File: config.mk
export PLATFORM = asap7
export DESIGN_NAME = font_rom_arbiter
export DESIGN_NICKNAME = d
export VERILOG_FILES = /design/src/rtl/font_arb_pkg.sv /design/src/rtl/font_rom_arbiter_rr.sv /design/src/rtl/font_rom_arbiter.sv
export SDC_FILE = /design/constraint.sdc
export NUM_CORES = 1
export LEC_CHECK = 0
export BUFFER_PORTS_ARGS = -buffer_cell BUFx4_ASAP7_75t_R
export CAP_MARGIN = 10
export CORE_MARGIN = 1
export CORE_UTILIZATION = 45
export CORNER = TC
export CTS_BUF_LIST = BUFx2_ASAP7_75t_R
export DETAILED_ROUTE_END_ITERATION = 8
export HOLD_SLACK_MARGIN = 8.0
export PLACE_DENSITY = 0.79
export SYNTH_ARGS = -nofsm -noshare
export SYNTH_HDL_FRONTEND = slang
export SYNTH_SLANG_ARGS = --single-unit
File: constraint.sdc
# times in ps, capacitances in fF
create_clock -name clk -period 660 [get_ports clk]
set_input_delay 66 -clock clk [delete_from_list [all_inputs] [get_ports clk]]
set_output_delay 66 -clock clk [all_outputs]
set_load 10 [all_outputs]
File: src/rtl/font_arb_pkg.sv
// Shared font ROM geometry and address packing for the font ROM arbiter.
package font_arb_pkg;

   localparam int FONT_CHAR_W = 7;
   localparam int FONT_ROW_W  = 4;
   localparam int FONT_DATA_W = 8;
   localparam int FONT_ADDR_W = FONT_CHAR_W + FONT_ROW_W;

   // Glyph rows of one character are contiguous in the ROM.
   function automatic logic [FONT_ADDR_W-1:0] font_addr(input logic [FONT_CHAR_W-1:0] ch,
                                                        input logic [FONT_ROW_W-1:0]  row);
      return {ch, row};
   endfunction

endpackage

File: src/rtl/font_rom_arbiter_rr.sv
// Combinational round-robin picker: first asserted request at or after ptr_i, wrapping.
module rr_arbiter #(
   parameter int NUM_REQ = 2,
   parameter int ID_W    = (NUM_REQ > 1) ? $clog2(NUM_REQ) : 1
) (
   input  logic [NUM_REQ-1:0] req_i,
   input  logic [ID_W-1:0]    ptr_i,
   output logic [NUM_REQ-1:0] gnt_o,
   output logic [ID_W-1:0]    idx_o,
   output logic               any_o
);

   int j;

   always_comb begin
      gnt_o = '0;
      idx_o = '0;
      any_o = 1'b0;
      j     = 0;
      for (int k = 0; k < NUM_REQ; k++) begin
         j = int'(ptr_i) + k;
         if (j >= NUM_REQ) j = j - NUM_REQ;
         if (!any_o && req_i[j]) begin
            any_o    = 1'b1;
            gnt_o[j] = 1'b1;
            idx_o    = ID_W'(j);
         end
      end
   end

endmodule

File: src/rtl/font_rom_arbiter.sv
// Round-robin arbiter with burst lock sharing one registered-output font ROM.
// FONT_ARB_RSP_REG_EN adds an output register stage (response latency 2 clk).
module font_rom_arbiter
   import font_arb_pkg::*;
#(
   parameter int  NUM_REQ = 2,
   parameter int  CHAR_W  = FONT_CHAR_W,
   parameter int  ROW_W   = FONT_ROW_W,
   parameter int  DATA_W  = FONT_DATA_W,
   localparam int ID_W    = (NUM_REQ > 1) ? $clog2(NUM_REQ) : 1
) (
   input  logic                      clk,
   input  logic                      rst_n,
   input  logic [NUM_REQ-1:0]        req,
   input  logic [NUM_REQ-1:0]        req_lock,
   input  logic [NUM_REQ*CHAR_W-1:0] req_char,
   input  logic [NUM_REQ*ROW_W-1:0]  req_row,
   output logic [NUM_REQ-1:0]        gnt,
   output logic [CHAR_W+ROW_W-1:0]   rom_addr,
   input  logic [DATA_W-1:0]         rom_data,
   output logic                      rsp_valid,
   output logic [ID_W-1:0]           rsp_id,
   output logic [DATA_W-1:0]         rsp_data
);

   // Handshake: a requester holds req/char/row until gnt; gnt[i] high means the
   // read is accepted at the next clk edge and its byte returns tagged with id i.
   logic              lock_valid_q, lock_valid_d;
   logic [ID_W-1:0]   lock_owner_q, lock_owner_d;
   logic [ID_W-1:0]   rr_ptr_q, rr_ptr_d;
   logic              tag_valid_q;
   logic [ID_W-1:0]   tag_id_q;

   logic [NUM_REQ-1:0] rr_gnt;
   logic [ID_W-1:0]    rr_idx, gnt_idx;
   logic               rr_any, gnt_any, lock_hold;
   logic [CHAR_W-1:0]  sel_char;
   logic [ROW_W-1:0]   sel_row;
   logic               rsp_valid_c;
   logic [ID_W-1:0]    rsp_id_c;
   logic [DATA_W-1:0]  rsp_data_c;

   rr_arbiter #(.NUM_REQ(NUM_REQ), .ID_W(ID_W)) u_rr (
      .req_i (req),
      .ptr_i (rr_ptr_q),
      .gnt_o (rr_gnt),
      .idx_o (rr_idx),
      .any_o (rr_any)
   );

   // The owner keeps priority only while it still requests with lock asserted.
   assign lock_hold = lock_valid_q && req[lock_owner_q] && req_lock[lock_owner_q];

   always_comb begin
      gnt          = rr_gnt;
      gnt_idx      = rr_idx;
      gnt_any      = rr_any;
      sel_char     = '0;
      sel_row      = '0;
      lock_valid_d = 1'b0;
      lock_owner_d = lock_owner_q;
      rr_ptr_d     = rr_ptr_q;
      if (lock_hold) begin
         gnt               = '0;
         gnt[lock_owner_q] = 1'b1;
         gnt_idx           = lock_owner_q;
         gnt_any           = 1'b1;
      end
      for (int i = 0; i < NUM_REQ; i++) begin
         if (gnt[i]) begin
            sel_char = req_char[i*CHAR_W +: CHAR_W];
            sel_row  = req_row[i*ROW_W +: ROW_W];
         end
      end
      if (gnt_any) begin
         lock_valid_d = req_lock[gnt_idx];
         lock_owner_d = gnt_idx;
         rr_ptr_d     = (gnt_idx == ID_W'(NUM_REQ - 1)) ? '0 : gnt_idx + ID_W'(1);
      end
   end

   assign rom_addr = {sel_char, sel_row};

   always_ff @(posedge clk or negedge rst_n) begin
      if (!rst_n) begin
         lock_valid_q <= 1'b0;
         lock_owner_q <= '0;
         rr_ptr_q     <= '0;
         tag_valid_q  <= 1'b0;
         tag_id_q     <= '0;
      end else begin
         lock_valid_q <= lock_valid_d;
         lock_owner_q <= lock_owner_d;
         rr_ptr_q     <= rr_ptr_d;
         tag_valid_q  <= gnt_any;
         tag_id_q     <= gnt_idx;
      end
   end

   assign rsp_valid_c = tag_valid_q;
   assign rsp_id_c    = tag_id_q;
   assign rsp_data_c  = tag_valid_q ? rom_data : '0;

`ifdef FONT_ARB_RSP_REG_EN
   logic              rsp_valid_q;
   logic [ID_W-1:0]   rsp_id_q;
   logic [DATA_W-1:0] rsp_data_q;

   always_ff @(posedge clk or negedge rst_n) begin
      if (!rst_n) begin
         rsp_valid_q <= 1'b0;
         rsp_id_q    <= '0;
         rsp_data_q  <= '0;
      end else begin
         rsp_valid_q <= rsp_valid_c;
         rsp_id_q    <= rsp_id_c;
         rsp_data_q  <= rsp_data_c;
      end
   end

   assign rsp_valid = rsp_valid_q;
   assign rsp_id    = rsp_id_q;
   assign rsp_data  = rsp_data_q;
`else
   assign rsp_valid = rsp_valid_c;
   assign rsp_id    = rsp_id_c;
   assign rsp_data  = rsp_data_c;
`endif

endmodule
# Yosys cells after proc, flatten, opt, wreduce, memory -nomap -nowiden
# Index checks and enable logic that the tools add are counted.
# Widths: inputs -> output; s select.
# word_totals
wordCells	62
input_bits	36
reg_bits	5
out_inout_bits	23
# op_classes
n_mux	36
n_reduce_logical	7
bitwise	1
addsub	4
order_cmp	9
# ops
cell	count
$ge 32x1->1 const B	2
$lt 32x3->1 const B	2
$mux 32	2
$ge 32x3->1 const B	1
$sub 32x3->32 const B	1
$mux 1	23
$mux 7	2
$mux 4	2
$mux 8	1
$logic_and 1x1->1	6
$mux 2	3
$lt 1x2->1 const B	2
$demux 1 s1	3
$sub 1x2->3 const B	1
$add 1x1->2 const B	1
$ge 1x2->1 const B	1
$or 2x2->2	1
$add 1x1->1 const B	1
$ge 1x1->1 const B	1
$logic_not 1->1	1

# Depth between registers and ports, before layout
# Gate-level depths: netlist of the first run.
# logic_depth
ltp_word	13
ltp_mapped	7
mapped_depth_nobuf	4

# Hierarchy
# Synthesis of the first run repeated with hierarchy kept, for this count alone.
# unflattened
cells_unflattened	65
area_unflattened_um2	7.713
# modules_own_cells
mod	area_per_inst_um2	n_inst	seq_area_each_um2	cells_per_inst
font_rom_arbiter	7.246	1	1.895	60
rr_arbiter	0.467	1	0.000	5

# Worst setup path after synthesis of the first run
# Ideal clock, no wire load.
# synth_path
kind	register to output
start	register lock_owner_q
end	output rom_addr[0]
path_buffers	2
setup_slack_ps	345.2
t_arrival_ps	248.8
stages_incl_launch_ff	7
required_time_ps	594.0
path_cell_list	DFFASRHQNx1 BUFx6f AND3x4 AOI21x1 BUFx6f OA211x2 OR3x1
# synth_via
elab_chain_cells	7
elab_cells_between_ends	14
classes_between	order compare: 2; mux: 9; reduce/logical: 3
# synth_rtl
element	line	source
from (decl)	font_rom_arbiter.sv:29	logic [ID_W-1:0] lock_owner_q, lock_owner_d;
from (signal assigned)	font_rom_arbiter.sv:93	lock_owner_q <= lock_owner_d;
$lt 1x2->1 (implied by the code) (tied with other cells)	font_rom_arbiter.sv:65	gnt[lock_owner_q] = 1'b1;
$logic_and 1x1->1 (implied by the code) / $mux 1 (equally long branches)	font_rom_arbiter.sv:65, font_rom_arbiter.sv:52	
$mux 1 (implied by the code) / $logic_and 1x1->1 (equally long branches)	font_rom_arbiter.sv:65, font_rom_arbiter.sv:52	
$demux 1 s1 / $logic_and 1x1->1 (equally long branches)	font_rom_arbiter.sv:65, font_rom_arbiter.sv:52	
$mux 2 *	font_rom_arbiter.sv:63	if (lock_hold) begin
$mux 4	font_rom_arbiter.sv:70	if (gnt[i]) begin
$mux 4 *	font_rom_arbiter.sv:70	
to (decl)	font_rom_arbiter.sv:19	output logic [CHAR_W+ROW_W-1:0] rom_addr,
# Mark *: on every way between the ends. The rest lies on a longest branch, timed or not. The select of a mux whose other input is x is not followed.

# Worst setup path after layout of the first run
# layout_path
start	register lock_owner_q
end	output rom_addr[6]
# layout_via
elab_chain_cells	7
elab_cells_between_ends	14
classes_between	order compare: 2; mux: 9; reduce/logical: 3
# layout_rtl
element	line
$lt 1x2->1 (implied by the code) (tied with other cells)	font_rom_arbiter.sv:65
$logic_and 1x1->1 (implied by the code) / $mux 1 (equally long branches)	font_rom_arbiter.sv:65, font_rom_arbiter.sv:52
$mux 1 (implied by the code) / $logic_and 1x1->1 (equally long branches)	font_rom_arbiter.sv:65, font_rom_arbiter.sv:52
$demux 1 s1 / $logic_and 1x1->1 (equally long branches)	font_rom_arbiter.sv:65, font_rom_arbiter.sv:52
$mux 2 *	font_rom_arbiter.sv:63
$mux 7	font_rom_arbiter.sv:70
$mux 7 *	font_rom_arbiter.sv:70
# Marked as above.

==> results of run 1 <==
[final cells by class]
class / instances / area (um2) / area share, %
Tie cell: 5 / 0.219 / 1.08
Multi-Input combinational cell: 103 / 10.4 / 51.6
Timing Repair Buffer: 58 / 5.92 / 29.4
Clock buffer: 4 / 0.292 / 1.45
Tap cell: 40 / 1.17 / 5.78
Inverter: 6 / 0.262 / 1.30
Sequential cell: 5 / 1.90 / 9.40
[kinds of logic (layout without fill, tap and decap cells)]
| group | count (synthesis) | count (layout) |
|---|---|---|
| AND/OR/NAND/NOR | 71 | 71 |
| AO/OA/AOI/OAI | 32 | 32 |
| buffers and inverters | 23 | 68 |
| flip-flops | 5 | 5 |
| other | 1 | 5 |
[final timing paths]
check,from,to,slack [ps],cells after the start
min in group clk,req[0],rsp_valid,70,2
max in group asynchronous,rst_n,rr_ptr_q,619,1
worst max register to register,lock_owner_q,rr_ptr_q,264,4
worst min register to register,rr_ptr_q,rr_ptr_q,89,2
worst max-delay path,lock_owner_q,rom_addr[6],147,5
worst min-delay path,rst_n,rsp_valid,26,1
[per-layer routing]
layer	GRT usage, %	part of all wire [%]
M5	3.78	11
M3	15.0	46
M2	16.1	32
M6	0	0
M7	0	0
M4	2.99	10
[per-stage QoR]
step	std cells	instance area, um2	utilization [%]
after floorplan	136	14.2	-
after global placement	217	19.9	66.2
after detailed placement	217	19.9	66.2
after CTS	221	20.2	67.1
after global routing	221	20.2	67.1
final	221	20.2	67.1
[registers in the layout, summed over array words and instances (netlist names)]
| name | cells |
|---|---|
| lock_owner_q | 1 |
| rr_ptr_q | 1 |
| rsp_id | 1 |
| lock_valid_q | 1 |
| rsp_valid | 1 |
[critical path, stage by stage, from the launching register on]
cell and delay (ps):
DFFASRHQNx1 110, INVx1 77, AOI21x1 90, OA211x2 62
OR3x1 30, BUFx4 36
[placed cells by master, fill, tap and decap left out]
cell type and instances:
AND3x4 1, OR2x2 13, INVx1 6, AND2x2 22
AND4x1 22, DFFASRHQNx1 5, OR3x1 12, AOI21x1 2
OA21x2 2, BUFx2 4, OA211x2 22, OAI22x1 1
OAI21x1 3, AO21x1 1, BUFx4 58, NOR2x1 1
OA222x2 1, TIEHIx1 5
[report_power, final]
part	switching, mW	internal [mW]
Combinational	0.0297	0.0211
Clock	0.00355	0.00606
Sequential	0.00385	0.00900
==> summary.txt, run 1 <==
Timing
  • Final setup violating endpoints: 0
  • Maximum clock rate: 1.95 GHz
  • Fin crit share: 77.8%
  • Final TNS setup: 0 ps
  • Max-Slew Margin vs Limit: 42.0%
  • RSZ-0062 raised after global routing: false
  • Fin. max-slew vios: 0
  • Tmin final: 513 ps
  • Worst setup margin: 147 ps
  • Worst clock skew: 1.55 ps
  • Worst-Margin Slew: 186 ps
  • Final number of hold-violating endpoints: 0
  • Worst hold margin: 26.4 ps

Cells and area
  • Area grow syn2layout: 43.3%
  • Share of cells above drive strength 1: 68.0%
  • FILL cells: 175
  • # diodes: 0
  • Nets: 218

Power and ir drop
  • Worst VDD drop: 2.90 mV
  • Tot Pwr: 0.0732 mW
  • Leak Pwr: 19.0 nW
  • Power density cells: 3630 nW/um2

Clocking
  • Post-CTS Setup Inserts: 0
  • Reg clk slew, reported paths: 12 ps
  • CTS tree: built
  • Clock latency on the worst-skew pair: 35 ps
  • Clk sink count: 5
  • Hold_buf cts: 0
  • Resized Gates After CTS: 0
  • CTS root buf: BUFx2
  • Num CTS Buffers: 3
  • Clk buf depth: 2
  • CTS H-tree lvls: 1

Floorplan
  • Core Region: 30.0 um2
  • Die Ht: 7.59 um
  • # rows: 20
  • Die area: 57.6 um2
  • Die width: 7.59 um
  • I/O Pins: 59
  • Initial Util: 46.8%

Detailed routing
  • Routed wire length: 367 um
  • M2 wire length: 119 um
  • Routed Antenna Nets: 0
  • Routed vias: 1519
  • 1st-pass router iterations: 2
  • WL/cell: 1.66 um
  • DR iter-0 viols: 66
  • DRC: 0
  • Vias/cell: 6.87
  • DR WL M4: 38 um
  • Wire length on M3: 170 um

Synth
  • Most frequent cells after synthesis: AND2x2 (22), AND4x1 (22), OA211x2 (22)
  • Synth Flop Type: DFFASRHQNx1
  • Syn Area/Cell: 0.107 um2
  • Ys async rst share: 100%
  • Largest family of logic cells by synthesized area: simple AND/OR/NAND/NOR gates
  • Ys Warns: 1
  • Post-synthesis compound-gate area fraction: 26.7%
  • Adder-cell share of the synthesized area: 0%
  • Synth Register Bits: 5
  • Yosys cell types: 18
  • Register area share after synthesis: 13.5%
  • Mapped Area: 14.1 um2
  • XOR/XNOR share of the synthesized area: 0%
  • Simple logic cell fraction of the synthesized area: 47.3%
  • Synth area leader: OA211x2
  • Synth area leaders: OA211x2 (18%), AND4x1 (16%), AND2x2 (14%)
  • Synthesized instance count: 132
  • Area share of the largest cell type after synthesis: 18.2%

Global route
  • First-pass GRT wire length: 603 um
  • Pin count of the biggest net entering global routing: 29
  • Overall routing resource usage: 7.69%
  • Congestion Overflow GR: 0
  • Vias in the first global route: 1449

Setup path
  • Critical Path RT: 594 ps
  • Worst Path Class, Setup: flop to output pin
  • CP Capture Type: output pin
  • Worst-path maximum fanout: 27
  • Worst Path Arrival: 447 ps
  • Worst setup SP type: flop

Placement
  • DP Worst Slack: 190 ps
  • GP Congestion: 0.482
  • PortBufs: 58
  • DP HPWL: 282 um

Hold path
  • Hold WC Path Type: primary input to async pin

Run status
  • Status: finished clean

Job
  • Max_cap viols: 0
No activity file was read; power rests on OpenSTA's default activity.
==> inputs of run 2 (changes only) <==
==> constraint.sdc (replaced) <==
# times in ps, capacitances in fF
create_clock -name clk -period 540 [get_ports clk]
set_input_delay 54 -clock clk [delete_from_list [all_inputs] [get_ports clk]]
set_output_delay 54 -clock clk [all_outputs]
set_load 10 [all_outputs]
==> summary.txt, run 2 (synthesis gave the netlist of run 1 again) <==
Power and ir drop
  • Leak Pwr: 19.2 nW
  • Power density cells: 4430 nW/um2
  • Worst VDD drop: 3.12 mV

Clocking
  • Clk buf depth: 2
  • Clk sink count: 5
  • Reg clk slew, reported paths: 12 ps
  • Hold_buf cts: 0
  • Num CTS Buffers: 3
  • Resized Gates After CTS: 0
  • Clock latency on the worst-skew pair: 35 ps
  • CTS H-tree lvls: 1
  • CTS root buf: BUFx2
  • CTS tree: built
  • Post-CTS Setup Inserts: 0

Setup path
  • Critical Path RT: 486 ps
  • Worst r2r src: lock_owner_q
  • FF-to-FF End: rr_ptr_q
  • Worst setup SP type: flop
  • CP Capture Type: output pin
  • Worst-path maximum fanout: 27
  • R2r setup slk: 197 ps
  • Worst Path Class, Setup: flop to output pin
  • Reg2reg path depth: 4
  • Worst Path Arrival: 400 ps

Detailed routing
  • Vias/cell: 6.35
  • 1st-pass router iterations: 3
  • WL/cell: 1.56 um
  • DRC: 0
  • Routed Antenna Nets: 0
  • DR iter-0 viols: 40
  • Routed wire length: 347 um
  • Routed vias: 1416

Cells and area
  • FILL cells: 170
  • Core Util, Final: 67.7%
  • Area grow syn2layout: 44.6%
  • Fin cells: 223
  • Share of cells above drive strength 1: 68.3%
  • Most frequent cells in the layout: BUFx4 (58), AND2x2 (22), OA211x2 (22), AND4x1 (22), OR2x2 (13)
  • Nets: 220
  • Fin area: 20.3 um2
  • Most common cell after layout, fill and taps aside: BUFx4
  • # diodes: 0

Global route
  • Overall routing resource usage: 7.40%
  • Vias in the first global route: 1413
  • Pin count of the biggest net entering global routing: 29
  • First-pass GRT wire length: 573 um
  • Congestion Overflow GR: 0

Floorplan
  • Die width: 7.59 um
  • # rows: 20
  • Die area: 57.6 um2
  • I/O Pins: 59
  • Core Region: 30.0 um2
  • Initial Util: 46.8%
  • Die Ht: 7.59 um

Job
  • Max_cap viols: 0

Timing
  • Worst-Margin Slew: 176 ps
  • RSZ-0062 raised after global routing: false
  • Fin crit share: 84.0%
  • Worst clock skew: 1.42 ps
  • Final number of hold-violating endpoints: 0
  • Final TNS setup: 0 ps
  • Worst setup margin: 86.4 ps
  • Tmin final: 454 ps
  • Max-Slew Margin vs Limit: 44.9%
  • Final setup violating endpoints: 0
  • Fin. max-slew vios: 0
  • Maximum clock rate: 2.20 GHz

Placement
  • Area post-placement: 20.0 um2
  • GP Congestion: 0.485
  • DP HPWL: 276 um
  • DP Worst Slack: 129 ps
  • Post-placement cell count: 219
  • PortBufs: 58

Hold path
  • Hold WC Path Type: primary input to async pin

Run status
  • Status: finished clean
==> run 2: cell type report <==
type                       instances  area, um2  share of cell area (%)
multi-input combinational        103       10.4                    51.2
timing repair buffer              60       6.09                    30.0
sequential                         5       1.90                    9.32
tap                               40       1.17                    5.73
clock buffer                       4      0.292                    1.43
inverter                           6      0.262                    1.29
tie                                5      0.219                    1.08
==> run 2: report_power, final <==
group	internal (mW)	switching, mW
sequential	0.0110	0.00141
clock	0.00740	0.00428
combinational	0.0265	0.0394
==> run 2: through the flow <==
| stage | hold slack [ps] | power [mW] |
|---|---|---|
| finish | 14.7 | 0.0900 |
| detailed placement | 53.5 | 0.0787 |
| global placement | 53.6 | 0.0784 |
| CTS | 14.5 | 0.0904 |
| floorplan | 32.8 | 0.0632 |
| global route | 12.2 | 0.0930 |
==> run 2: how the worst max path moves through the flow <==
stage                      start          end  slack, ps  cells past startpoint
floorplan           lock_owner_q  rom_addr[0]        237                      6
global route        lock_owner_q  rom_addr[0]         69                      5
global placement    lock_owner_q  rom_addr[0]        134                      5
CTS                 lock_owner_q  rom_addr[0]         89                      5
finish              lock_owner_q  rom_addr[0]         86                      5
detailed placement  lock_owner_q  rom_addr[0]        129                      5
==> run 2: worst max-delay path: stages (launching register included) <==
cell and delay (ps):
DFFASRHQNx1 86, INVx1 60, AOI21x1 86, OA211x2 61, OR3x1 30, BUFx4 36
==> run 2: layer usage <==
metal | wire length (um) | vias to the layer above | part of all wire [%] | track usage, %
M7 | 0 | - | 0 | 0
M6 | 0 | 0 | 0 | 0
M5 | 37 | 0 | 11 | 3.78
M4 | 33 | 41 | 9.5 | 3.35
M3 | 167 | 103 | 48 | 15.4
M2 | 109 | 689 | 31 | 13.7
M1 | - | 583 | - | -
